Note: the PDK is modified. The flow below ran on IHP SG13G2 with a modified .lib file, in which the cells' delays, pin capacitances and power were randomly rescaled. The results are therefore not those of the original IHP SG13G2. The other PDK files (.lef, .gds, wire RC) are unchanged.

===== src/rtl/spy_pkg.sv =====
// Shared types and constants for the spy delay-line timing sensor.
package spy_pkg;

   typedef enum logic [2:0] {
      IDLE,
      LAUNCH,
      SAMPLE,
      SYNC,
      EVAL,
      SETTLE,
      DONE
   } SpyState;

   localparam int DEFAULT_CHAIN_LEN  = 50;
   localparam int DEFAULT_TAP_STRIDE = 5;

   // Side-input ties that reduce the path cell to a plain inverter
   localparam logic CELL_SIDE_A = 1'b0;
   localparam logic CELL_SIDE_B = 1'b0;
   localparam logic CELL_SIDE_C = 1'b1;
   localparam logic CELL_SIDE_D = 1'b0;

   function automatic int spyClog2(input int value);
      int width;
      width = 0;
      while ((1 << width) < value) width++;
      return width;
   endfunction

endpackage


===== src/rtl/singlepath_3_spy_p35.sv =====
// Functional model of the lab's inverting path cell; side inputs select the
// cell behaviour, and the sensor ties them so the cell acts as an inverter.
module singlepath_3_spy_p35 (
   input  logic pathIn,
   input  logic sideA,
   input  logic sideB,
   input  logic sideC,
   input  logic sideD,
   output logic pathOut
);

   assign pathOut = (sideC & ~(pathIn | sideB)) | (sideD & sideA);

endmodule


===== src/rtl/spy_tap_chain.sv =====
// Series chain of inverting path cells with evenly spaced, polarity-corrected taps.
module spy_tap_chain
   import spy_pkg::*;
#(
   parameter  int CHAIN_LEN  = DEFAULT_CHAIN_LEN,
   parameter  int TAP_STRIDE = DEFAULT_TAP_STRIDE,
   localparam int NUM_TAPS   = CHAIN_LEN / TAP_STRIDE
) (
   input  logic                launch,
   output logic [NUM_TAPS-1:0] taps
);

   // Each stage gets its own kept wire so the tools cannot collapse the chain
   for (genvar i = 0; i < CHAIN_LEN; i++) begin : gCell
      logic cellIn;
      (* keep = "true" *) logic cellOut;

      if (i == 0) begin : gHead
         assign cellIn = launch;
      end else begin : gLink
         assign cellIn = gCell[i-1].cellOut;
      end

      singlepath_3_spy_p35 uCell (
         .pathIn (cellIn),
         .sideA  (CELL_SIDE_A),
         .sideB  (CELL_SIDE_B),
         .sideC  (CELL_SIDE_C),
         .sideD  (CELL_SIDE_D),
         .pathOut(cellOut)
      );
   end

   // An odd number of inversions flips the tap, so a 1 always means "edge arrived"
   for (genvar k = 0; k < NUM_TAPS; k++) begin : gTap
      localparam int   DEPTH    = (k + 1) * TAP_STRIDE;
      localparam logic INVERTED = 1'(DEPTH % 2);
      assign taps[k] = gCell[DEPTH-1].cellOut ^ INVERTED;
   end

endmodule


===== src/rtl/spy_chain_sensor.sv =====
// Delay-line timing sensor: launches an edge, captures tap depth one clock later,
// and reports mean/min/max/saturation over 2^AVG_LOG2 samples.
module spy_chain_sensor
   import spy_pkg::*;
#(
   parameter  int CHAIN_LEN  = DEFAULT_CHAIN_LEN,
   parameter  int TAP_STRIDE = DEFAULT_TAP_STRIDE,
   parameter  int AVG_LOG2   = 3,
   parameter  int SETTLE_CYC = 4,
   localparam int NUM_TAPS   = CHAIN_LEN / TAP_STRIDE,
   localparam int TAP_W      = spyClog2(NUM_TAPS + 1)
) (
   input  logic             clk,
   input  logic             rst_n,
   input  logic             start,
   input  logic             continuous,
   output logic             busy,
   output logic             result_valid,
   input  logic             result_ready,
   output logic [TAP_W-1:0] result_mean,
   output logic [TAP_W-1:0] result_min,
   output logic [TAP_W-1:0] result_max,
   output logic             saturated
);

   localparam int NUM_SAMPLES = 1 << AVG_LOG2;
   localparam int SUM_W       = TAP_W + AVG_LOG2;
   localparam int IDX_W       = AVG_LOG2 + 1;
   localparam int SETTLE_W    = spyClog2(SETTLE_CYC + 1);

   SpyState             state;
   SpyState             nextState;
   logic                clearAcc;
   logic                launch;
   logic [NUM_TAPS-1:0] correctedTaps;
   (* ASYNC_REG = "TRUE", keep = "true" *) logic [NUM_TAPS-1:0] cap1;
   logic [NUM_TAPS-1:0] cap2;
   logic [TAP_W-1:0]    depth;
   logic [SUM_W-1:0]    sumAcc;
   logic [IDX_W-1:0]    sampleIdx;
   logic [TAP_W-1:0]    minAcc;
   logic [TAP_W-1:0]    maxAcc;
   logic                satAcc;
   logic [SETTLE_W-1:0] settleCnt;
   logic                lastSettle;
   logic                enterDone;

   spy_tap_chain #(
      .CHAIN_LEN (CHAIN_LEN),
      .TAP_STRIDE(TAP_STRIDE)
   ) uTapChain (
      .launch(launch),
      .taps  (correctedTaps)
   );

   // Popcount rather than thermometer decode so capture bubbles do not skew depth
   assign depth        = TAP_W'($countones(cap2));
   assign lastSettle   = (settleCnt == SETTLE_W'(SETTLE_CYC - 1));
   assign enterDone    = (state == SETTLE) && (nextState == DONE);
   assign busy         = (state != IDLE);
   assign result_valid = (state == DONE);

   always_ff @(posedge clk or negedge rst_n) begin
      if (!rst_n) state <= IDLE;
      else        state <= nextState;
   end

   always_comb begin
      nextState = state;
      clearAcc  = 1'b0;
      case (state)
         IDLE: begin
            if (start) begin
               nextState = LAUNCH;
               clearAcc  = 1'b1;
            end
         end
         LAUNCH: nextState = SAMPLE;
         SAMPLE: nextState = SYNC;
         SYNC:   nextState = EVAL;
         EVAL:   nextState = SETTLE;
         SETTLE: begin
            if (lastSettle)
               nextState = (sampleIdx == IDX_W'(NUM_SAMPLES)) ? DONE : LAUNCH;
         end
         DONE: begin
            if (result_ready) begin
               nextState = continuous ? LAUNCH : IDLE;
               clearAcc  = continuous;
            end
         end
         default: nextState = IDLE;
      endcase
   end

   always_ff @(posedge clk or negedge rst_n) begin
      if (!rst_n)                          settleCnt <= '0;
      else if (state == SETTLE && !lastSettle) settleCnt <= settleCnt + SETTLE_W'(1);
      else                                 settleCnt <= '0;
   end

   // Launch, two-stage capture and per-sample accumulation
   always_ff @(posedge clk or negedge rst_n) begin
      if (!rst_n) begin
         launch    <= 1'b0;
         cap1      <= '0;
         cap2      <= '0;
         sumAcc    <= '0;
         sampleIdx <= '0;
         minAcc    <= '1;
         maxAcc    <= '0;
         satAcc    <= 1'b0;
      end else begin
         if (clearAcc) begin
            sumAcc    <= '0;
            sampleIdx <= '0;
            minAcc    <= '1;
            maxAcc    <= '0;
            satAcc    <= 1'b0;
         end
         case (state)
            LAUNCH: launch <= 1'b1;
            SAMPLE: cap1   <= correctedTaps;
            SYNC:   cap2   <= cap1;
            EVAL: begin
               sumAcc    <= sumAcc + SUM_W'(depth);
               sampleIdx <= sampleIdx + IDX_W'(1);
               if (depth < minAcc) minAcc <= depth;
               if (depth > maxAcc) maxAcc <= depth;
               satAcc    <= satAcc | (depth == TAP_W'(NUM_TAPS));
               launch    <= 1'b0;
            end
            default: ;
         endcase
      end
   end

   // Results only move on entry to DONE so the consumer sees a frozen set
   always_ff @(posedge clk or negedge rst_n) begin
      if (!rst_n) begin
         result_mean <= '0;
         result_min  <= '0;
         result_max  <= '0;
         saturated   <= 1'b0;
      end else if (enterDone) begin
         result_mean <= TAP_W'(sumAcc >> AVG_LOG2);
         result_min  <= minAcc;
         result_max  <= maxAcc;
         saturated   <= satAcc;
      end
   end

endmodule

===== config.mk =====
export PLATFORM = ihp-sg13g2
export DESIGN_NAME = spy_chain_sensor
export DESIGN_NICKNAME = d
export VERILOG_FILES = /design/src/rtl/spy_pkg.sv /design/src/rtl/singlepath_3_spy_p35.sv /design/src/rtl/spy_tap_chain.sv /design/src/rtl/spy_chain_sensor.sv
export SDC_FILE = /design/constraint.sdc
export NUM_CORES = 1
export LEC_CHECK = 0
export BUFFER_PORTS_ARGS = -buffer_cell sg13g2_buf_2
export CORE_ASPECT_RATIO = 0.9
export CORE_MARGIN = 20
export CORE_UTILIZATION = 48
export CTS_BUF_LIST = sg13g2_buf_16
export DETAILED_ROUTE_END_ITERATION = 6
export HOLD_SLACK_MARGIN = 0.15
export LIB_FILES = /design/modified/sg13g2_stdcell_typ_1p20V_25C.lib
export PLACE_DENSITY = 0.71
export SLEW_MARGIN = 20
export SYNTH_ARGS = -nofsm -noshare
export SYNTH_HDL_FRONTEND = slang
export SYNTH_SLANG_ARGS = --single-unit

===== constraint.sdc =====
create_clock -name clk -period 1.8 [get_ports clk]
set_clock_uncertainty 0.15 [all_clocks]
set_input_delay 0.27 -clock clk [delete_from_list [all_inputs] [get_ports clk]]
set_output_delay 0.27 -clock clk [all_outputs]
set_load 0.005 [all_outputs]

===== ihp-sg13g2_excerpts/config.mk =====
# Excerpt of ihp-sg13g2/config.mk
# The design's config.mk overrides what is set with ?=.
export DONT_USE_CELLS += \
sg13g2_lgcp_1 \
sg13g2_sighold \
sg13g2_slgcp_1 \
sg13g2_dfrbp_2
export MIN_ROUTING_LAYER    ?= Metal2
export MAX_ROUTING_LAYER    ?= Metal5

===== ihp-sg13g2_excerpts/tech.lef =====
# Excerpt of ihp-sg13g2/lef/sg13g2_tech.lef
LAYER Metal1
  TYPE ROUTING ;
  DIRECTION HORIZONTAL ;
  PITCH 0.42 ;
  WIDTH 0.16 ;
END Metal1
LAYER Metal2
  TYPE ROUTING ;
  DIRECTION VERTICAL ;
  PITCH 0.48 ;
  WIDTH 0.20 ;
END Metal2
LAYER Metal3
  TYPE ROUTING ;
  DIRECTION HORIZONTAL ;
  PITCH 0.42 ;
  WIDTH 0.20 ;
END Metal3
LAYER Metal4
  TYPE ROUTING ;
  DIRECTION VERTICAL ;
  PITCH 0.48 ;
  WIDTH 0.20 ;
END Metal4
LAYER Metal5
  TYPE ROUTING ;
  DIRECTION HORIZONTAL ;
  PITCH 0.42 ;
  WIDTH 0.20 ;
END Metal5
# Excerpt of ihp-sg13g2/lef/sg13g2_stdcell.lef
SITE CoreSite
  CLASS CORE ;
  SIZE 0.48 BY 3.78 ;
END CoreSite

===== ihp-sg13g2_excerpts/setRC.tcl =====
# Excerpt of ihp-sg13g2/setRC.tcl
# kohm/um and pF/um, for estimates until the routed wires are extracted.
set_layer_rc -layer Metal2 -resistance 2.53519E-03 -capacitance 1.69121E-04
set_layer_rc -layer Metal3 -resistance 1.54329E-03 -capacitance 1.82832E-04
set_layer_rc -layer Metal4 -resistance 6.31424E-04 -capacitance 1.66454E-04
set_layer_rc -layer Metal5 -resistance 6.84051E-04 -capacitance 8.57431E-05
set_wire_rc -signal -resistance 2.07259E-03 -capacitance 1.73072E-04
set_wire_rc -clock -resistance 2.48603E-03 -capacitance 1.44812E-04

===== ihp-sg13g2_excerpts/modified/cells.lib =====
/* modified .lib: these are not the original PDK's values */
/* An excerpt, not the whole library; the values are the modified ones that the flow read. Cells:
   for some kinds of gate, the type with the most total area after synthesis (run 1). Some cells of
   the worst setup path after synthesis (run 1) are included. Delay tables are given for some arcs
   of that path, cut to the rows and columns near its slews and loads. Where several tables fit an
   arc's edges, the slowest sets its delay; tables that set no delay on this path are left out.
   Further tables are examples, with their first few index points only. Everything else is left out.
   */
/* /design/modified/sg13g2_stdcell_typ_1p20V_25C.lib (modified) */
library (sg13g2_stdcell_typ_1p20V_25C) {
  delay_model : table_lookup;
  capacitive_load_unit (1,pf);
  leakage_power_unit : "1pW";
  time_unit : "1ns";
  voltage_unit : "1V";
  nom_voltage : 1.2;
  power_lut_template (POWER_7x7ds1) {
    variable_1 : input_transition_time;
    variable_2 : total_output_net_capacitance;
  }
  lu_table_template (TIMING_DELAY_7x7ds1) {
    variable_1 : input_net_transition;
    variable_2 : total_output_net_capacitance;
  }
  power_lut_template (passive_POWER_7x1ds1) {
    variable_1 : input_transition_time;
  }
  cell (sg13g2_a21oi_1) {
    area : 9.072;
    cell_leakage_power : 119.056;
    pin (Y) {
      direction : "output";
      function : "!((A1*A2)+B1)";
      max_capacitance : 0.3;
      timing () {
        related_pin : "A1";
        timing_sense : negative_unate;
        timing_type : combinational;
        cell_rise (TIMING_DELAY_7x7ds1) {
          index_1 ("0.0186, 0.0966, 0.174");
          index_2 ("0.001, 0.0234, 0.039");
          values ( \
            "0.091944, 0.350258, 0.526723", \
            "0.14239, 0.413878, 0.591173", \
            "0.170004, 0.467366, 0.646918" \
          );
        }
      }
    }
    pin (A1) {
      direction : "input";
      capacitance : 0.00241114;
      rise_capacitance : 0.00238874;
      fall_capacitance : 0.00243354;
    }
    pin (A2) {
      direction : "input";
      capacitance : 0.00243959;
      rise_capacitance : 0.00247666;
      fall_capacitance : 0.00240253;
    }
    pin (B1) {
      direction : "input";
      capacitance : 0.00230263;
      rise_capacitance : 0.00235904;
      fall_capacitance : 0.00224623;
    }
  }
  cell (sg13g2_and2_1) {
    area : 9.072;
    cell_leakage_power : 140.362;
    pin (X) {
      direction : "output";
      function : "(A*B)";
      max_capacitance : 0.3;
      timing () {
        related_pin : "A";
        timing_sense : positive_unate;
        timing_type : combinational;
        cell_rise (TIMING_DELAY_7x7ds1) {
          index_1 ("0.0186, 0.0966, 0.174");
          index_2 ("0.001, 0.0234, 0.039");
          values ( \
            "0.125302, 0.255305, 0.337904", \
            "0.186141, 0.317983, 0.400438", \
            "0.226065, 0.359469, 0.442351" \
          );
        }
      }
    }
    pin (A) {
      direction : "input";
      capacitance : 0.0021866;
      rise_capacitance : 0.00218816;
      fall_capacitance : 0.00218504;
    }
    pin (B) {
      direction : "input";
      capacitance : 0.00218106;
      rise_capacitance : 0.00222697;
      fall_capacitance : 0.00213516;
    }
  }
  cell (sg13g2_buf_1) {
    area : 7.2576;
    cell_leakage_power : 97.079;
    pin (X) {
      direction : "output";
      function : "A";
      max_capacitance : 0.3;
      internal_power () {
        related_pin : "A";
        rise_power (POWER_7x7ds1) {
          index_1 ("0.0186, 0.0966");
          index_2 ("0.001, 0.0234, 0.039");
          values ( \
            "0.0068573, 0.0073493, 0.00733667", \
            "0.00653166, 0.00693493, 0.00702709" \
          );
        }
      }
    }
    pin (A) {
      direction : "input";
      capacitance : 0.00226339;
      rise_capacitance : 0.00229273;
      fall_capacitance : 0.00223405;
    }
  }
  cell (sg13g2_buf_8) {
    area : 23.5872;
    pin (X) {
      direction : "output";
      function : "A";
      max_capacitance : 2.4;
      timing () {
        related_pin : "A";
        timing_sense : positive_unate;
        timing_type : combinational;
        cell_rise (TIMING_DELAY_7x7ds1) {
          index_1 ("0.174, 0.3294, 0.6408");
          index_2 ("0.001, 0.1872");
          values ( \
            "0.160855, 0.264188", \
            "0.209228, 0.31863", \
            "0.275922, 0.398321" \
          );
        }
        cell_fall (TIMING_DELAY_7x7ds1) {
          index_1 ("0.0186, 0.0966");
          index_2 ("0.001, 0.1872");
          values ( \
            "0.0857355, 0.174874", \
            "0.136269, 0.227053" \
          );
        }
      }
    }
    pin (A) {
      direction : "input";
      capacitance : 0.00856578;
      rise_capacitance : 0.00870885;
      fall_capacitance : 0.00842272;
    }
  }
  cell (sg13g2_dfrbpq_1) {
    area : 48.9888;
    cell_leakage_power : 372.677;
    pin (Q) {
      direction : "output";
      function : "IQ";
      max_capacitance : 0.3;
      timing () {
        related_pin : "CLK";
        timing_sense : non_unate;
        timing_type : rising_edge;
        cell_fall (TIMING_DELAY_7x7ds1) {
          index_1 ("0.0186, 0.0966, 0.174");
          index_2 ("0.001, 0.0234, 0.039");
          values ( \
            "0.282342, 0.382686, 0.446028", \
            "0.351166, 0.451741, 0.515333", \
            "0.397434, 0.497956, 0.561479" \
          );
        }
      }
    }
    pin (CLK) {
      direction : "input";
      capacitance : 0.00276968;
      rise_capacitance : 0.00296935;
      fall_capacitance : 0.00253673;
      internal_power () {
        rise_power (passive_POWER_7x1ds1) {
          index_1 ("0.0186, 0.0966");
          values ( \
            "0.0163493, 0.0157775" \
          );
        }
      }
    }
    pin (D) {
      direction : "input";
      capacitance : 0.00141962;
      rise_capacitance : 0.00140953;
      fall_capacitance : 0.00142972;
    }
    pin (RESET_B) {
      direction : "input";
      capacitance : 0.00508666;
      rise_capacitance : 0.00509659;
      fall_capacitance : 0.00507838;
    }
    ff (IQ,IQN) {
      clear : "RESET_B'";
      clocked_on : "CLK";
      next_state : "D";
    }
  }
  cell (sg13g2_inv_1) {
    area : 5.4432;
    cell_leakage_power : 40.9521;
    pin (Y) {
      direction : "output";
      function : "!(A)";
      max_capacitance : 0.3;
      timing () {
        related_pin : "A";
        timing_sense : negative_unate;
        timing_type : combinational;
        cell_rise (TIMING_DELAY_7x7ds1) {
          index_1 ("0.0186, 0.0966, 0.174");
          index_2 ("0.001, 0.0234");
          values ( \
            "0.0240607, 0.0993294", \
            "0.0466051, 0.149033", \
            "0.0578674, 0.188405" \
          );
        }
      }
    }
    pin (A) {
      direction : "input";
      capacitance : 0.00312552;
      rise_capacitance : 0.00318193;
      fall_capacitance : 0.00306912;
    }
  }
  cell (sg13g2_mux2_1) {
    area : 18.144;
    cell_leakage_power : 204.461;
    pin (X) {
      direction : "output";
      function : "(!S*A0)+(S*A1)";
      max_capacitance : 0.3;
      timing () {
        related_pin : "S";
        timing_sense : negative_unate;
        timing_type : combinational;
        when : "(A0 * !A1)";
        cell_fall (TIMING_DELAY_7x7ds1) {
          index_1 ("0.0186, 0.0966, 0.174");
          index_2 ("0.001, 0.0234");
          values ( \
            "0.209297, 0.309073", \
            "0.259708, 0.359375", \
            "0.291832, 0.391321" \
          );
        }
      }
      internal_power () {
        related_pin : "S";
        rise_power (POWER_7x7ds1) {
          index_1 ("0.0186, 0.0966");
          index_2 ("0.001, 0.0234, 0.039");
          values ( \
            "0.00989368, 0.0103085, 0.0103385", \
            "0.00979412, 0.0101879, 0.0102516" \
          );
        }
      }
    }
    pin (A0) {
      direction : "input";
      capacitance : 0.00247469;
      rise_capacitance : 0.00251248;
      fall_capacitance : 0.00243689;
    }
    pin (A1) {
      direction : "input";
      capacitance : 0.0025673;
      rise_capacitance : 0.00260494;
      fall_capacitance : 0.00252966;
    }
    pin (S) {
      direction : "input";
      capacitance : 0.00449478;
      rise_capacitance : 0.00453597;
      fall_capacitance : 0.00445359;
    }
  }
  cell (sg13g2_nand2_1) {
    area : 7.2576;
    cell_leakage_power : 68.2463;
    pin (Y) {
      direction : "output";
      function : "!(A*B)";
      max_capacitance : 0.3;
    }
    pin (A) {
      direction : "input";
      capacitance : 0.0034054;
      rise_capacitance : 0.00345462;
      fall_capacitance : 0.00335618;
    }
    pin (B) {
      direction : "input";
      capacitance : 0.00351418;
      rise_capacitance : 0.00365332;
      fall_capacitance : 0.00337504;
    }
  }
  cell (sg13g2_nand3b_1) {
    area : 12.7008;
    pin (Y) {
      direction : "output";
      function : "!(!A_N*B*C)";
      max_capacitance : 0.3;
      timing () {
        related_pin : "A_N";
        timing_sense : positive_unate;
        timing_type : combinational;
        cell_fall (TIMING_DELAY_7x7ds1) {
          index_1 ("0.0186, 0.0966");
          index_2 ("0.001, 0.0234");
          values ( \
            "0.119553, 0.336069", \
            "0.169103, 0.38565" \
          );
        }
      }
    }
    pin (A_N) {
      direction : "input";
      capacitance : 0.00262262;
      rise_capacitance : 0.00265797;
      fall_capacitance : 0.00258726;
    }
    pin (B) {
      direction : "input";
      capacitance : 0.00350825;
      rise_capacitance : 0.00363297;
      fall_capacitance : 0.00338351;
    }
    pin (C) {
      direction : "input";
      capacitance : 0.00352801;
      rise_capacitance : 0.00367116;
      fall_capacitance : 0.00338487;
    }
  }
  cell (sg13g2_nor2_1) {
    area : 7.2576;
    cell_leakage_power : 56.388;
    pin (Y) {
      direction : "output";
      function : "!(A+B)";
      max_capacitance : 0.3;
    }
    pin (A) {
      direction : "input";
      capacitance : 0.00331434;
      rise_capacitance : 0.00328328;
      fall_capacitance : 0.00334541;
    }
    pin (B) {
      direction : "input";
      capacitance : 0.00318178;
      rise_capacitance : 0.00326212;
      fall_capacitance : 0.00310142;
    }
  }
  cell (sg13g2_nor4_2) {
    area : 21.7728;
    pin (Y) {
      direction : "output";
      function : "!(A+B+C+D)";
      max_capacitance : 0.6;
      timing () {
        related_pin : "D";
        timing_sense : negative_unate;
        timing_type : combinational;
        cell_rise (TIMING_DELAY_7x7ds1) {
          index_1 ("0.0966, 0.174, 0.3294, 0.6408");
          index_2 ("0.001, 0.0468");
          values ( \
            "0.0951909, 0.402084", \
            "0.114851, 0.43212", \
            "0.14235, 0.495429", \
            "0.182711, 0.608619" \
          );
        }
      }
    }
    pin (A) {
      direction : "input";
      capacitance : 0.00627718;
      rise_capacitance : 0.00620466;
      fall_capacitance : 0.00634969;
    }
    pin (B) {
      direction : "input";
      capacitance : 0.0062317;
      rise_capacitance : 0.00621279;
      fall_capacitance : 0.00625061;
    }
    pin (C) {
      direction : "input";
      capacitance : 0.00618255;
      rise_capacitance : 0.00621316;
      fall_capacitance : 0.00615193;
    }
    pin (D) {
      direction : "input";
      capacitance : 0.00603203;
      rise_capacitance : 0.00623336;
      fall_capacitance : 0.00583069;
    }
  }
  cell (sg13g2_o21ai_1) {
    area : 9.072;
    cell_leakage_power : 138.038;
    pin (Y) {
      direction : "output";
      function : "!((A1+A2)*B1)";
      max_capacitance : 0.3;
      timing () {
        related_pin : "A1";
        timing_sense : negative_unate;
        timing_type : combinational;
        cell_rise (TIMING_DELAY_7x7ds1) {
          index_1 ("0.0186, 0.0966, 0.174");
          index_2 ("0.001, 0.0234, 0.039");
          values ( \
            "0.0882308, 0.295188, 0.436899", \
            "0.12586, 0.337962, 0.480047", \
            "0.150327, 0.37457, 0.517175" \
          );
        }
      }
    }
    pin (A1) {
      direction : "input";
      capacitance : 0.00266352;
      rise_capacitance : 0.0027367;
      fall_capacitance : 0.00259035;
    }
    pin (A2) {
      direction : "input";
      capacitance : 0.00263907;
      rise_capacitance : 0.00278676;
      fall_capacitance : 0.00249139;
    }
    pin (B1) {
      direction : "input";
      capacitance : 0.00253561;
      rise_capacitance : 0.0026067;
      fall_capacitance : 0.00246452;
    }
  }
  cell (sg13g2_or2_1) {
    area : 9.072;
    cell_leakage_power : 147.066;
    pin (X) {
      direction : "output";
      function : "(A+B)";
      max_capacitance : 0.3;
      timing () {
        related_pin : "A";
        timing_sense : positive_unate;
        timing_type : combinational;
        cell_rise (TIMING_DELAY_7x7ds1) {
          index_1 ("0.0186, 0.0966");
          index_2 ("0.001, 0.0234, 0.039");
          values ( \
            "0.0783497, 0.170054, 0.230426", \
            "0.130007, 0.222439, 0.282884" \
          );
        }
      }
    }
    pin (A) {
      direction : "input";
      capacitance : 0.00264156;
      rise_capacitance : 0.00263145;
      fall_capacitance : 0.00265166;
    }
    pin (B) {
      direction : "input";
      capacitance : 0.00245792;
      rise_capacitance : 0.00251339;
      fall_capacitance : 0.00240244;
    }
  }
  cell (sg13g2_xor2_1) {
    area : 14.5152;
    cell_leakage_power : 170.032;
    pin (X) {
      direction : "output";
      function : "(A^B)";
      max_capacitance : 0.3;
      timing () {
        related_pin : "A";
        timing_sense : non_unate;
        timing_type : combinational;
        cell_rise (TIMING_DELAY_7x7ds1) {
          index_1 ("0.0186, 0.0966, 0.174");
          index_2 ("0.001, 0.0234");
          values ( \
            "0.117452, 0.381334", \
            "0.174679, 0.447534", \
            "0.2097, 0.50326" \
          );
        }
      }
    }
    pin (A) {
      direction : "input";
      capacitance : 0.00568782;
      rise_capacitance : 0.00575551;
      fall_capacitance : 0.00562011;
    }
    pin (B) {
      direction : "input";
      capacitance : 0.00508425;
      rise_capacitance : 0.0051646;
      fall_capacitance : 0.00500391;
    }
  }
}

# results with the modified .lib
**Word level (Yosys, flattened, before mapping)**

Index checks and enable logic that the tools add are counted.
Widths: inputs -> output; s select.

- Add/sub/neg operators: 12
- Magnitude comparators: 2
- Eq/ne operators: 10
- Mux-type cells: 23
- Bitwise logic cells: 2
- Reductions and logical operators: 7

Operators with widths:

| operator | count |
|---|---|
| $mux 4 | 8 |
| $pmux 3 s7 | 1 |
| $mux 3 | 5 |
| $mux 7 | 2 |
| $eq 3x3->1 const B | 4 |
| $add 1x1->2 | 5 |
| $eq 3x2->1 const B | 3 |
| $eq 4x4->1 const B | 2 |
| $add 7x4->7 | 1 |
| $add 2x2->3 | 2 |
| $mux 1 | 5 |
| $add 3x3->4 | 1 |
| $add 4x1->4 const B | 1 |
| $add 4x2->4 | 1 |
| $gt 4x4->1 | 1 |
| $lt 4x4->1 | 1 |
| $pmux 1 s2 | 2 |
| $reduce_bool 2->1 | 2 |
| $add 3x1->3 const B | 1 |
| $eq 3x1->1 const B | 1 |
| $logic_not 3->1 | 1 |
| $reduce_bool 3->1 | 1 |
| $logic_and 1x1->1 | 2 |
| $logic_not 1->1 | 1 |
| other kinds (2) | 2 |

- Bits in registers: 42
- Input bits: 5
- Word-level logic and storage cells: 70

**Depth between registers and ports, before layout**

Gate-level depths: netlist (run 1).

- Depth after elaboration: 7
- Gate-level depth with buffers: 6

**Hierarchy**

From an unflattened synthesis (run 1), not the netlist that was laid out.

- Cells, all modules: 523
- Area total of the unflattened synthesis: 7482.4 sq um

Modules (own cells, without submodules):

| module | times used | cells each | area an instance (sq um) |
|---|---|---|---|
| spy_chain_sensor | 1 | 361 | 6125.2 |
| singlepath_3_spy_p35 | 50 | 3 | 25.4 |
| spy_tap_chain | 1 | 12 | 87.1 |

**Worst setup path after synthesis (run 1)**

OpenSTA, ideal clock, no wires.

- Path kind: reg-to-reg
- Start: register state[1]
- End: register result_mean[3]
- Arrival: 1.570 ns
- Required time: 1.415 ns
- Path slack: -0.154 ns
- Stages on the path, launching flop included: 6
- Buffers on the path: 2
- Cell sequence: dfrbpq_1 -> buf_8 -> nand3b_1 -> nor4_2 -> buf_8 -> mux2_1

- Longest elaborated chain between the ends: 4

RTL lines:

| element | line | RTL |
|---|---|---|
| from (decl) | spy_chain_sensor.sv:31 | `SpyState state;` |
| from (signal assigned) | spy_chain_sensor.sv:65 | `else state <= nextState;` |
| $eq 3x3->1, or another cell as far along | spy_chain_sensor.sv:71 | `case (state)` |
| $pmux 3 s7 | spy_chain_sensor.sv:71 |  |
| $eq 3x3->1 | spy_chain_sensor.sv:59 | `assign enterDone = (state == SETTLE) && (nextState == DONE);` |
| $logic_and 1x1->1 (*) | spy_chain_sensor.sv:59 |  |
| to (signal assigned) | spy_chain_sensor.sv:146 | `result_mean <= TAP_W'(sumAcc >> AVG_LOG2);` |
| to (decl) | spy_chain_sensor.sv:20 | `output logic [TAP_W-1:0] result_mean,` |

Every way passes the cells marked *; elsewhere a longest branch is shown, timed or not.
A chain may end at the register's enable or synchronous reset.

**Worst setup path in the final report (run 1)**

- Start: register state[2]
- End: register sampleIdx[0]

- Longest elaborated chain between the ends: 3

RTL lines:

| element | line | RTL |
|---|---|---|
| $eq 3x3->1 or $logic_not 3->1 (tied branches) | spy_chain_sensor.sv:71 |  |
| $pmux 1 s2 | spy_chain_sensor.sv:71 |  |
| $reduce_bool 2->1 (no source line) | -- |  |
| to (signal assigned) | spy_chain_sensor.sv:127 | `sampleIdx <= sampleIdx + IDX_W'(1);` |
| to (decl) | spy_chain_sensor.sv:40 | `logic [IDX_W-1:0] sampleIdx;` |

Several ways; a longest one is shown, not always the timed one.

**Cells and area after synthesis (run 1), for the excerpt's cell types**

Instances and area:

| library cell | count | total area (sq um) |
|---|---|---|
| dfrbpq_1 | 41 | 2008.5 |
| buf_1 | 60 | 435.5 |
| mux2_1 | 14 | 254.0 |
| o21ai_1 | 15 | 136.1 |
| nor2_1 | 17 | 123.4 |
| a21oi_1 | 11 | 99.8 |
| nand2_1 | 13 | 94.3 |
| inv_1 | 13 | 70.8 |
| or2_1 | 7 | 63.5 |
| buf_8 | 2 | 47.2 |
| xor2_1 | 3 | 43.5 |
| and2_1 | 4 | 36.3 |
| nand3b_1 | 2 | 25.4 |
| nor4_2 | 1 | 21.8 |
| other types (13) | 34 | 361.0 |
| all cells | 237 | 3821.1 |

**Worst setup path after synthesis (run 1), arc by arc**

OpenSTA, ideal clock, no wires.

- Path kind: reg-to-reg
- Launch clock arrival: 0.0000 ns

Arc by arc:

| library cell | pins | transitions | input transition (ns) | fanout | load (pF) | arc delay (ns) | arrival at the output (ns) |
|---|---|---|---|---|---|---|---|
| dfrbpq_1 | CLK -> Q | rise -> fall | 0.0000 | 1 | 0.0084 | 0.2992 | 0.2992 |
| buf_8 | A -> X | fall -> fall | 0.0655 | 8 | 0.0230 | 0.1267 | 0.4259 |
| nand3b_1 | A_N -> Y | fall -> fall | 0.0350 | 4 | 0.0156 | 0.2713 | 0.6972 |
| nor4_2 | D -> Y | fall -> rise | 0.2531 | 7 | 0.0359 | 0.3847 | 1.0819 |
| buf_8 | A -> X | rise -> rise | 0.4079 | 10 | 0.0354 | 0.2468 | 1.3288 |
| mux2_1 | S -> X | rise -> fall | 0.0645 | 1 | 0.0014 | 0.2409 | 1.5696 |

- Arrival: 1.5696 ns
- Required time: 1.4154 ns
- Path slack: -0.1542 ns

# results with the modified .lib
==> results.toml, run 1 <==
[worst_setup_path]
slowest_delay_ps = 380
crit_type = "flip-flop to flip-flop"
rr_startpoint = "state[2]"
reg2reg_slack_ps = -80
cp_common_cell = "o21ai_1"
worst-path-buf-inv = 2
crit_path_top_delay_cell = "dfrbpq_2"
cp_max_fo = 4
crit_arrival_ps = 1730
r2r_cells = 6
crit_family = "compound AO/OA/AOI/OAI gates"
startpoint_type = "flip-flop"
critical_path.endpoint_type = "flip-flop"
required_ps = 1650
crit_chain = "and3_1, a22oi_1, o21ai_1, buf_2, buf_1, o21ai_1"
reg2reg_to = "sampleIdx[0]"

[timing]
worstMarginPinSlew_ps = 375
fmax_mhz = 531
finalCriticalPeriod_ps = 1880
finalSetupViolCount = 11
slew-limit-headroom_pct = 85.0
drv_fanout = 0
finalHoldViolations = 0
whs_ps = 283
drv_slew = 0
tns_ps = -529
worst_slack_ps = -82.2
rsz0062_at_grt = "yes"
fin_crit_sh_pct = 105

[finish]
final_cell_area_um2 = 4450
regArea_um2 = 2010
layout.nets = 254
multi_input_area_um2 = 1270
nFillCells = 296
final_cells = 254
post-route-util_pct = 66.6
diodes = 0
drive_above_1_share_pct = 18.9
area_delta_synth_final_pct = 30.6

[placed_design]
dp.final_hpwl_um = 4350
port_buffers = 19
place.gp.congestion = 0.499
dp.cells = 230
place_area_um2 = 3810

[floorplanning]
num_rows = 20
ios = 20
fp.dieH_um = 120
dieArea_um2 = 15400
coreArea_um2 = 6680
die_w_um = 129
tap_cells = 0
start_util_pct = 51.0

[hold_path]
min_path_type = "input port to async pin"

[routing]
ant_nets = 0
post_drt_wl_per_cell_um = 23.4
first_iter_violations = 95
drtPass1Iterations = 4
vias = 1508
wl_um = 5960
drc = 0
viasPerCell = 5.94

[cts]
cts-htree-levels = 3
root_buffer = "buf_16"
cts.clk_slew.worst_paths_ps = 30
cts.sinks = 41
cts_tree = "done"
ctsHoldBuffers = 0
clk_path_buf_depth = 2
cts_buffers = 9
clock_latency_ps = 230

[power]
combPwrFrac_pct = 18.4
p_switching_uw = 814
vdd_ir_drop_max_mv = 9.02
p_int_uw = 3610
power_density_nw_per_um2 = 994
netSwitchingFraction_pct = 18.4
clockPowerShare_pct = 26.8
p_seq_share_pct = 54.8
p_leak_uw = 0.173

[global_route]
grt_use_metal2_pct = 14.1
grt.metal3_usage_pct = 8.74
metal4_usage_pct = 0.0305
grt-busiest-layer = "Metal2"
grt_first_pass_wirelength_um = 9160
antenna_found_initial = 0
grt_pass1_vias = 1489
gr-total-overflow = 0
track_usage_pct = 5.55
grt_max_degree = 9

[logic_synthesis]
synth_area_um2 = 3410
syn_inst = 180
synth_warnings = 1
syn-num-nets = 185
avgSynthCellArea_um2 = 18.9

[outcome]
status = "finished with violations"
violations = "setup timing"

[run]
drv_cap = 0
-- layer usage --
layer / share of wire (%) / wire length, um
Metal5: 0 / 0
Metal2: 56 / 3340
Metal4: 1.7 / 102
Metal3: 42 / 2520
-- through the flow --
step                      setup WS, ps  power, uW
final                            -82.2       4420
after global routing              -185       4560
after CTS                        -54.5       4380
after detailed placement         -98.5       3160
after global placement           -95.7       3120
after floorplan                   -154       2890
-- registers in the layout, indices dropped and copies added (netlist names), 3 cells and up --
| signal | count |
|---|---|
| result_mean | 4 |
| result_max | 4 |
| result_min | 4 |
| minAcc | 4 |
| state | 3 |
| sampleIdx | 4 |
| sumAcc | 6 |
| settleCnt | 3 |
| maxAcc | 4 |
-- layout by cell type (no fill, tap or decap), types with 4 or more instances in the layout --
| master | instances |
|---|---|
| a21o_1 | 5 |
| or2_1 | 7 |
| mux2_1 | 14 |
| nand2_1 | 13 |
| dfrbpq_1 | 39 |
| a21oi_1 | 10 |
| nor2_1 | 17 |
| nand3_1 | 9 |
| o21ai_1 | 15 |
| inv_1 | 20 |
| buf_8 | 4 |
| nor3_1 | 4 |
| buf_1 | 31 |
| buf_2 | 26 |
| buf_16 | 11 |
-- cell type report --
cell class	instances	share of cell area (%)
clock buffer	9	9.18
clock inverter	7	0.856
inverter	13	1.59
multi-input combinational	121	28.6
sequential	41	45.2
timing repair buffer	63	14.5
-- timing repair --
item                       in CTS  in global routing
gates cloned                    0                  0
pin swaps                       9                  4
setup buffers                   4                  5
setup endpoints to repair      27                 33
gates resized for setup         9                  7
-- worst max path at each step --
stage | start | end | cells after the start
final | state[2] | sampleIdx[0] | 6
after global routing | state[2] | sumAcc[5] | 6
after CTS | state[2] | sumAcc[4] | 5
after detailed placement | state[2] | sampleIdx[0] | 5
after global placement | state[0] | result_mean[3] | 4
after floorplan | state[1] | result_mean[3] | 5
-- power groups by stage --
stage	Combinational (uW)	Clock, uW	Sequential, uW
floorplan	480	0	2410
global placement	701	0	2420
detailed placement	730	0	2430
CTS	764	1200	2420
global route	884	1240	2440
finish	815	1180	2420
-- worst register-to-register path, delay by kind of cell, from the launching register on --
family	cells	stage delay, ps
buf+inv	2	300
compound gates	3	570
simple gates	1	260
flops	1	380
Power figures use the tool's default switching activity.
==> run 2: changes to the inputs <==
--- a/config.mk
+++ b/config.mk
@@ -8,12 +8,12 @@
 export BUFFER_PORTS_ARGS = -buffer_cell sg13g2_buf_2
 export CORE_ASPECT_RATIO = 0.9
 export CORE_MARGIN = 20
-export CORE_UTILIZATION = 48
+export CORE_UTILIZATION = 53
 export CTS_BUF_LIST = sg13g2_buf_16
 export DETAILED_ROUTE_END_ITERATION = 6
 export HOLD_SLACK_MARGIN = 0.15
 export LIB_FILES = /design/modified/sg13g2_stdcell_typ_1p20V_25C.lib
-export PLACE_DENSITY = 0.71
+export PLACE_DENSITY = 0.77
 export SLEW_MARGIN = 20
 export SYNTH_ARGS = -nofsm -noshare
 export SYNTH_HDL_FRONTEND = slang
# results with the modified .lib
==> run 2 against run 1 <==
Against the previous run: the run still ends with setup timing unresolved; first-iteration DRC count up 17%; clock power is essentially flat; sequential share of layout area decreased by 0.074 points; worst hold slack got worse by 34 ps; cell area is 0.16% higher; combinational power rose by 2%; register-to-register slack hardly changed; critical endpoint is now sumAcc[6]; largest cell class unchanged.
==> results.toml, run 2 (synthesis gave the netlist of run 1 again) <==
[routing]
ant_nets = 0
drc = 0
drtPass1Iterations = 4
post_drt_wl_per_cell_um = 25.9
viasPerCell = 6.29
first_iter_violations = 111
vias = 1636
wl_um = 6740

[cts]
cts_tree = "done"
cts-htree-levels = 3
clock_latency_ps = 230
root_buffer = "buf_16"
ctsHoldBuffers = 0
cts.sinks = 41
cts_buffers = 9
clk_path_buf_depth = 2
cts.clk_slew.worst_paths_ps = 30

[timing]
fmax_mhz = 531
finalHoldViolations = 0
drv_slew = 0
rsz0062_at_grt = "yes"
fin_crit_sh_pct = 105
finalCriticalPeriod_ps = 1880
finalSetupViolCount = 16
drv_fanout = 0
worst_slack_ps = -83.7
slew-limit-headroom_pct = 86.8
worstMarginPinSlew_ps = 331

[worst_setup_path]
crit_path_top_delay_cell = "dfrbpq_1"
crit_start = "cap2[0]"
crit_family = "simple AND/OR/NAND/NOR gates"
reg2reg_slack_ps = -80
crit_type = "flip-flop to flip-flop"
startpoint_type = "flip-flop"
worst-path-buf-inv = 1
slowest_delay_ps = 490
crit_arrival_ps = 1740
critical_path.endpoint_type = "flip-flop"
rr_startpoint = "cap2[0]"
cp_max_fo = 7
crit_chain = "inv_1, nor3_1, and4_1, nor4_1"
required_ps = 1650

[global_route]
antenna_found_initial = 0
grt_first_pass_wirelength_um = 10200
gr-total-overflow = 0
track_usage_pct = 6.38
grt_pass1_vias = 1593
grt_max_degree = 9

[finish]
diodes = 0
final_cells = 260
drive_above_1_share_pct = 19.2
top_register = "sumAcc"
most-common-layout-cells = "dfrbpq_1, buf_1, buf_2, inv_1, o21ai_1"
layout.nets = 260
area_delta_synth_final_pct = 30.8
largest_register_ffs = 6
post-route-util_pct = 73.9

[hold_path]
min_path_type = "input port to async pin"

[floorplanning]
dieArea_um2 = 14500
tap_cells = 0
start_util_pct = 56.5
coreArea_um2 = 6030
num_rows = 19
fp.dieH_um = 116
die_w_um = 125
ios = 20

[outcome]
violations = "setup timing"
status = "finished with violations"

[placed_design]
port_buffers = 19
place_ws_ps = -90.2
dp.final_hpwl_um = 4630
dp.cells = 239
place.gp.congestion = 0.493

[power]
power_density_nw_per_um2 = 995
p_leak_uw = 0.130
power_uw = 4430
vdd_ir_drop_max_mv = 24.6

[run]
drv_cap = 0
-- run 2: path summary, 6_finish.rpt --
check / cells past startpoint / endpoint
setup reg to reg: 4 / sumAcc[6]
max in group asynchronous: 3 / settleCnt[2]
hold / removal: 1 / launch
setup / recovery: 4 / sumAcc[6]
hold reg to reg: 2 / maxAcc[0]
min in group clk: 4 / state[2]
-- run 2: repair_timing --
action | in CTS | in global routing
setup endpoints to repair | 30 | 35
setup buffers | 2 | 3
pin swaps | 9 | 7
resized for setup | 11 | 8
-- run 2: per-stage QoR --
step	cell area, um2	TNS, ps	hold WS [ps]
2_1_floorplan	3410	-968	290
3_3_place_gp	3890	-80.7	305
3_5_place_dp	3890	-843	331
4_1_cts	4380	-239	243
5_1_grt	4460	-3750	252
6_report	4460	-541	249
-- run 2: final cells by class --
type / instances / area (um2)
clock buffer: 9 / 408
inverter: 13 / 72.6
fill: 236 / 1580
multi-input combinational: 121 / 1280
clock inverter: 7 / 38.1
sequential: 41 / 2010
timing repair buffer: 69 / 642
-- run 2: layer usage --
metal | wire, um | vias to the layer above | track usage [%]
Metal1 | - | 808 | -
Metal2 | 3710 | 757 | 17.7
Metal3 | 2600 | 71 | 8.71
Metal4 | 432 | 0 | 0.288
Metal5 | 0 | - | 0
-- run 2: power breakdown --
part,switching [uW],internal [uW]
clock,297,882
combinational,415,413
sequential,117,2310
total,830,3600
==> run 3: changes to the inputs <==
--- a/config.mk
+++ b/config.mk
@@ -5,15 +5,15 @@
 export SDC_FILE = /design/constraint.sdc
 export NUM_CORES = 1
 export LEC_CHECK = 0
-export BUFFER_PORTS_ARGS = -buffer_cell sg13g2_buf_2
 export CORE_ASPECT_RATIO = 0.9
 export CORE_MARGIN = 20
-export CORE_UTILIZATION = 53
+export CORE_UTILIZATION = 55
 export CTS_BUF_LIST = sg13g2_buf_16
 export DETAILED_ROUTE_END_ITERATION = 6
+export DONT_BUFFER_PORTS = 1
 export HOLD_SLACK_MARGIN = 0.15
 export LIB_FILES = /design/modified/sg13g2_stdcell_typ_1p20V_25C.lib
-export PLACE_DENSITY = 0.77
+export PLACE_DENSITY = 0.76
 export SLEW_MARGIN = 20
 export SYNTH_ARGS = -nofsm -noshare
 export SYNTH_HDL_FRONTEND = slang
# results with the modified .lib
==> run 3 against run 2 <==
Against the previous run: combinational power fell by 0.5%; final cell count shrank 8.5%; sequential power about the same; via count fell by 8.8%; largest cell class unchanged; critical path depth increased by 3; flip-flop and latch count unchanged; clock-buffer cell count unchanged; the flow finishes with violations (fanout limit, setup timing); die area down 2.4%; largest power group unchanged; worst hold slack worse by 31 ps.
==> results.toml, run 3 (synthesis gave the netlist of run 1 again) <==
[timing]
drv_fanout = 1
worst_slack_ps = -103
fin_crit_sh_pct = 106
drv_slew = 0
finalCriticalPeriod_ps = 1900
finalHoldViolations = 0
finalSetupViolCount = 25
worstMarginPinSlew_ps = 351
rsz0062_at_grt = "yes"
fmax_mhz = 525
whs_ps = 218
slew-limit-headroom_pct = 86.0

[cts]
cts-htree-levels = 3
cts_tree = "done"
cts.clk_slew.worst_paths_ps = 30
root_buffer = "buf_16"
cts_buffers = 9
clock_latency_ps = 230
clk_path_buf_depth = 2
cts.sinks = 41

[floorplanning]
coreArea_um2 = 5930
die_w_um = 123
tap_cells = 0
start_util_pct = 57.5
num_rows = 19
ios = 20
dieArea_um2 = 14100
fp.dieH_um = 115

[finish]
drive_above_1_share_pct = 17.2
final_cell_area_um2 = 4340
largest_register_ffs = 6
layout_commonest_cell = "dfrbpq_1"
final_cells = 238
most-common-layout-cells = "dfrbpq_1, buf_1, inv_1, o21ai_1"
post-route-util_pct = 73.2
nFillCells = 251
diodes = 0
area_delta_synth_final_pct = 27.4
top_register = "sumAcc"
layout.nets = 238

[power]
power_density_nw_per_um2 = 1020
vdd_ir_drop_max_mv = 10.4
p_leak_uw = 0.127

[global_route]
track_usage_pct = 6.02
gr-total-overflow = 0
grt.metal3_usage_pct = 8.57
grt_first_pass_wirelength_um = 9230
grt_pass1_vias = 1439
grt-busiest-layer = "Metal2"
grt_max_degree = 42
metal4_usage_pct = 0
grt_use_metal2_pct = 16.9
antenna_found_initial = 0

[placed_design]
dp.final_hpwl_um = 4020
dp.cells = 206
place_ws_ps = -141
place.gp.congestion = 0.497
port_buffers = 0
place_area_um2 = 3580

[worst_setup_path]
reg2reg_to = "result_max[0]"
required_ps = 1650
crit_type = "flip-flop to flip-flop"
r2r_cells = 7
crit_path_top_delay_cell = "dfrbpq_2"
crit_arrival_ps = 1750
startpoint_type = "flip-flop"
slowest_delay_ps = 370
cp_max_fo = 8
rr_startpoint = "state[2]"
reg2reg_slack_ps = -100
cp_common_cell = "buf_1"
crit_chain = "buf_1, nand3b_1, buf_1, nor4_2, buf_8, buf_16, mux2_1"
critical_path.endpoint_type = "flip-flop"

[outcome]
status = "finished with violations"
violations = "fanout limit, setup timing"

[routing]
vias = 1492
wl_um = 6130
post_drt_wl_per_cell_um = 25.7
drtPass1Iterations = 4
viasPerCell = 6.27
first_iter_violations = 84
ant_nets = 0
drc = 0

[hold_path]
min_path_type = "input port to flip-flop"
whs_path_depth = 3
holdPathEnd = "state[2]"
hold_start = "result_ready"

[run]
drv_cap = 0
-- run 3: final cells by class --
type                    instances  area (um2)  share of cell area [%]
clock buffers                   9         408                    9.40
clock inverters                 7        38.1                   0.878
inverters                      13        72.6                    1.67
multi-input cells             121        1310                    30.3
flip-flops and latches         41        2020                    46.5
repair buffers                 47         492                    11.3
-- run 3: power by group --
group | switching [uW] | internal (uW)
Combinational | 405 | 420
Clock | 298 | 882
Sequential | 128 | 2310
-- run 3: critical path, delay by kind of cell, from the launching register on --
kind / cells / cell delay (ps)
mux: 1 / 240
simple gates: 2 / 330
flops: 1 / 370
buf+inv: 4 / 580
-- run 3: worst max path at each step --
stage,depth (start not counted),startpoint,endpoint,slack (ps)
final,7,state[2],result_max[0],-100
after detailed placement,5,state[2],minAcc[2],-140
after global routing,7,state[2],result_min[3],-190
after global placement,4,state[0],result_mean[0],5
after CTS,5,state[2],maxAcc[1],-30
after floorplan,5,state[1],result_mean[3],-150
-- run 3: timing repair --
action,in CTS,in global routing
setup buffers,8,8
resized for setup,8,22
endpoints found under the hold margin,41,41
pin swaps,9,9
setup endpoints to repair,25,36
-- run 3: layer usage --
layer   share of wire [%]  routed length (um)
Metal5               0.20                  12
Metal4                4.2                 258
Metal3                 40                2450
Metal2                 56                3400
-- run 3: through the flow --
step                setup TNS (ps)  power [uW]
floorplan                     -968        2890
global placement                 0        3070
detailed placement           -1270        3110
CTS                          -88.5        4340
global route                 -3730        4590
finish                       -1450        4450
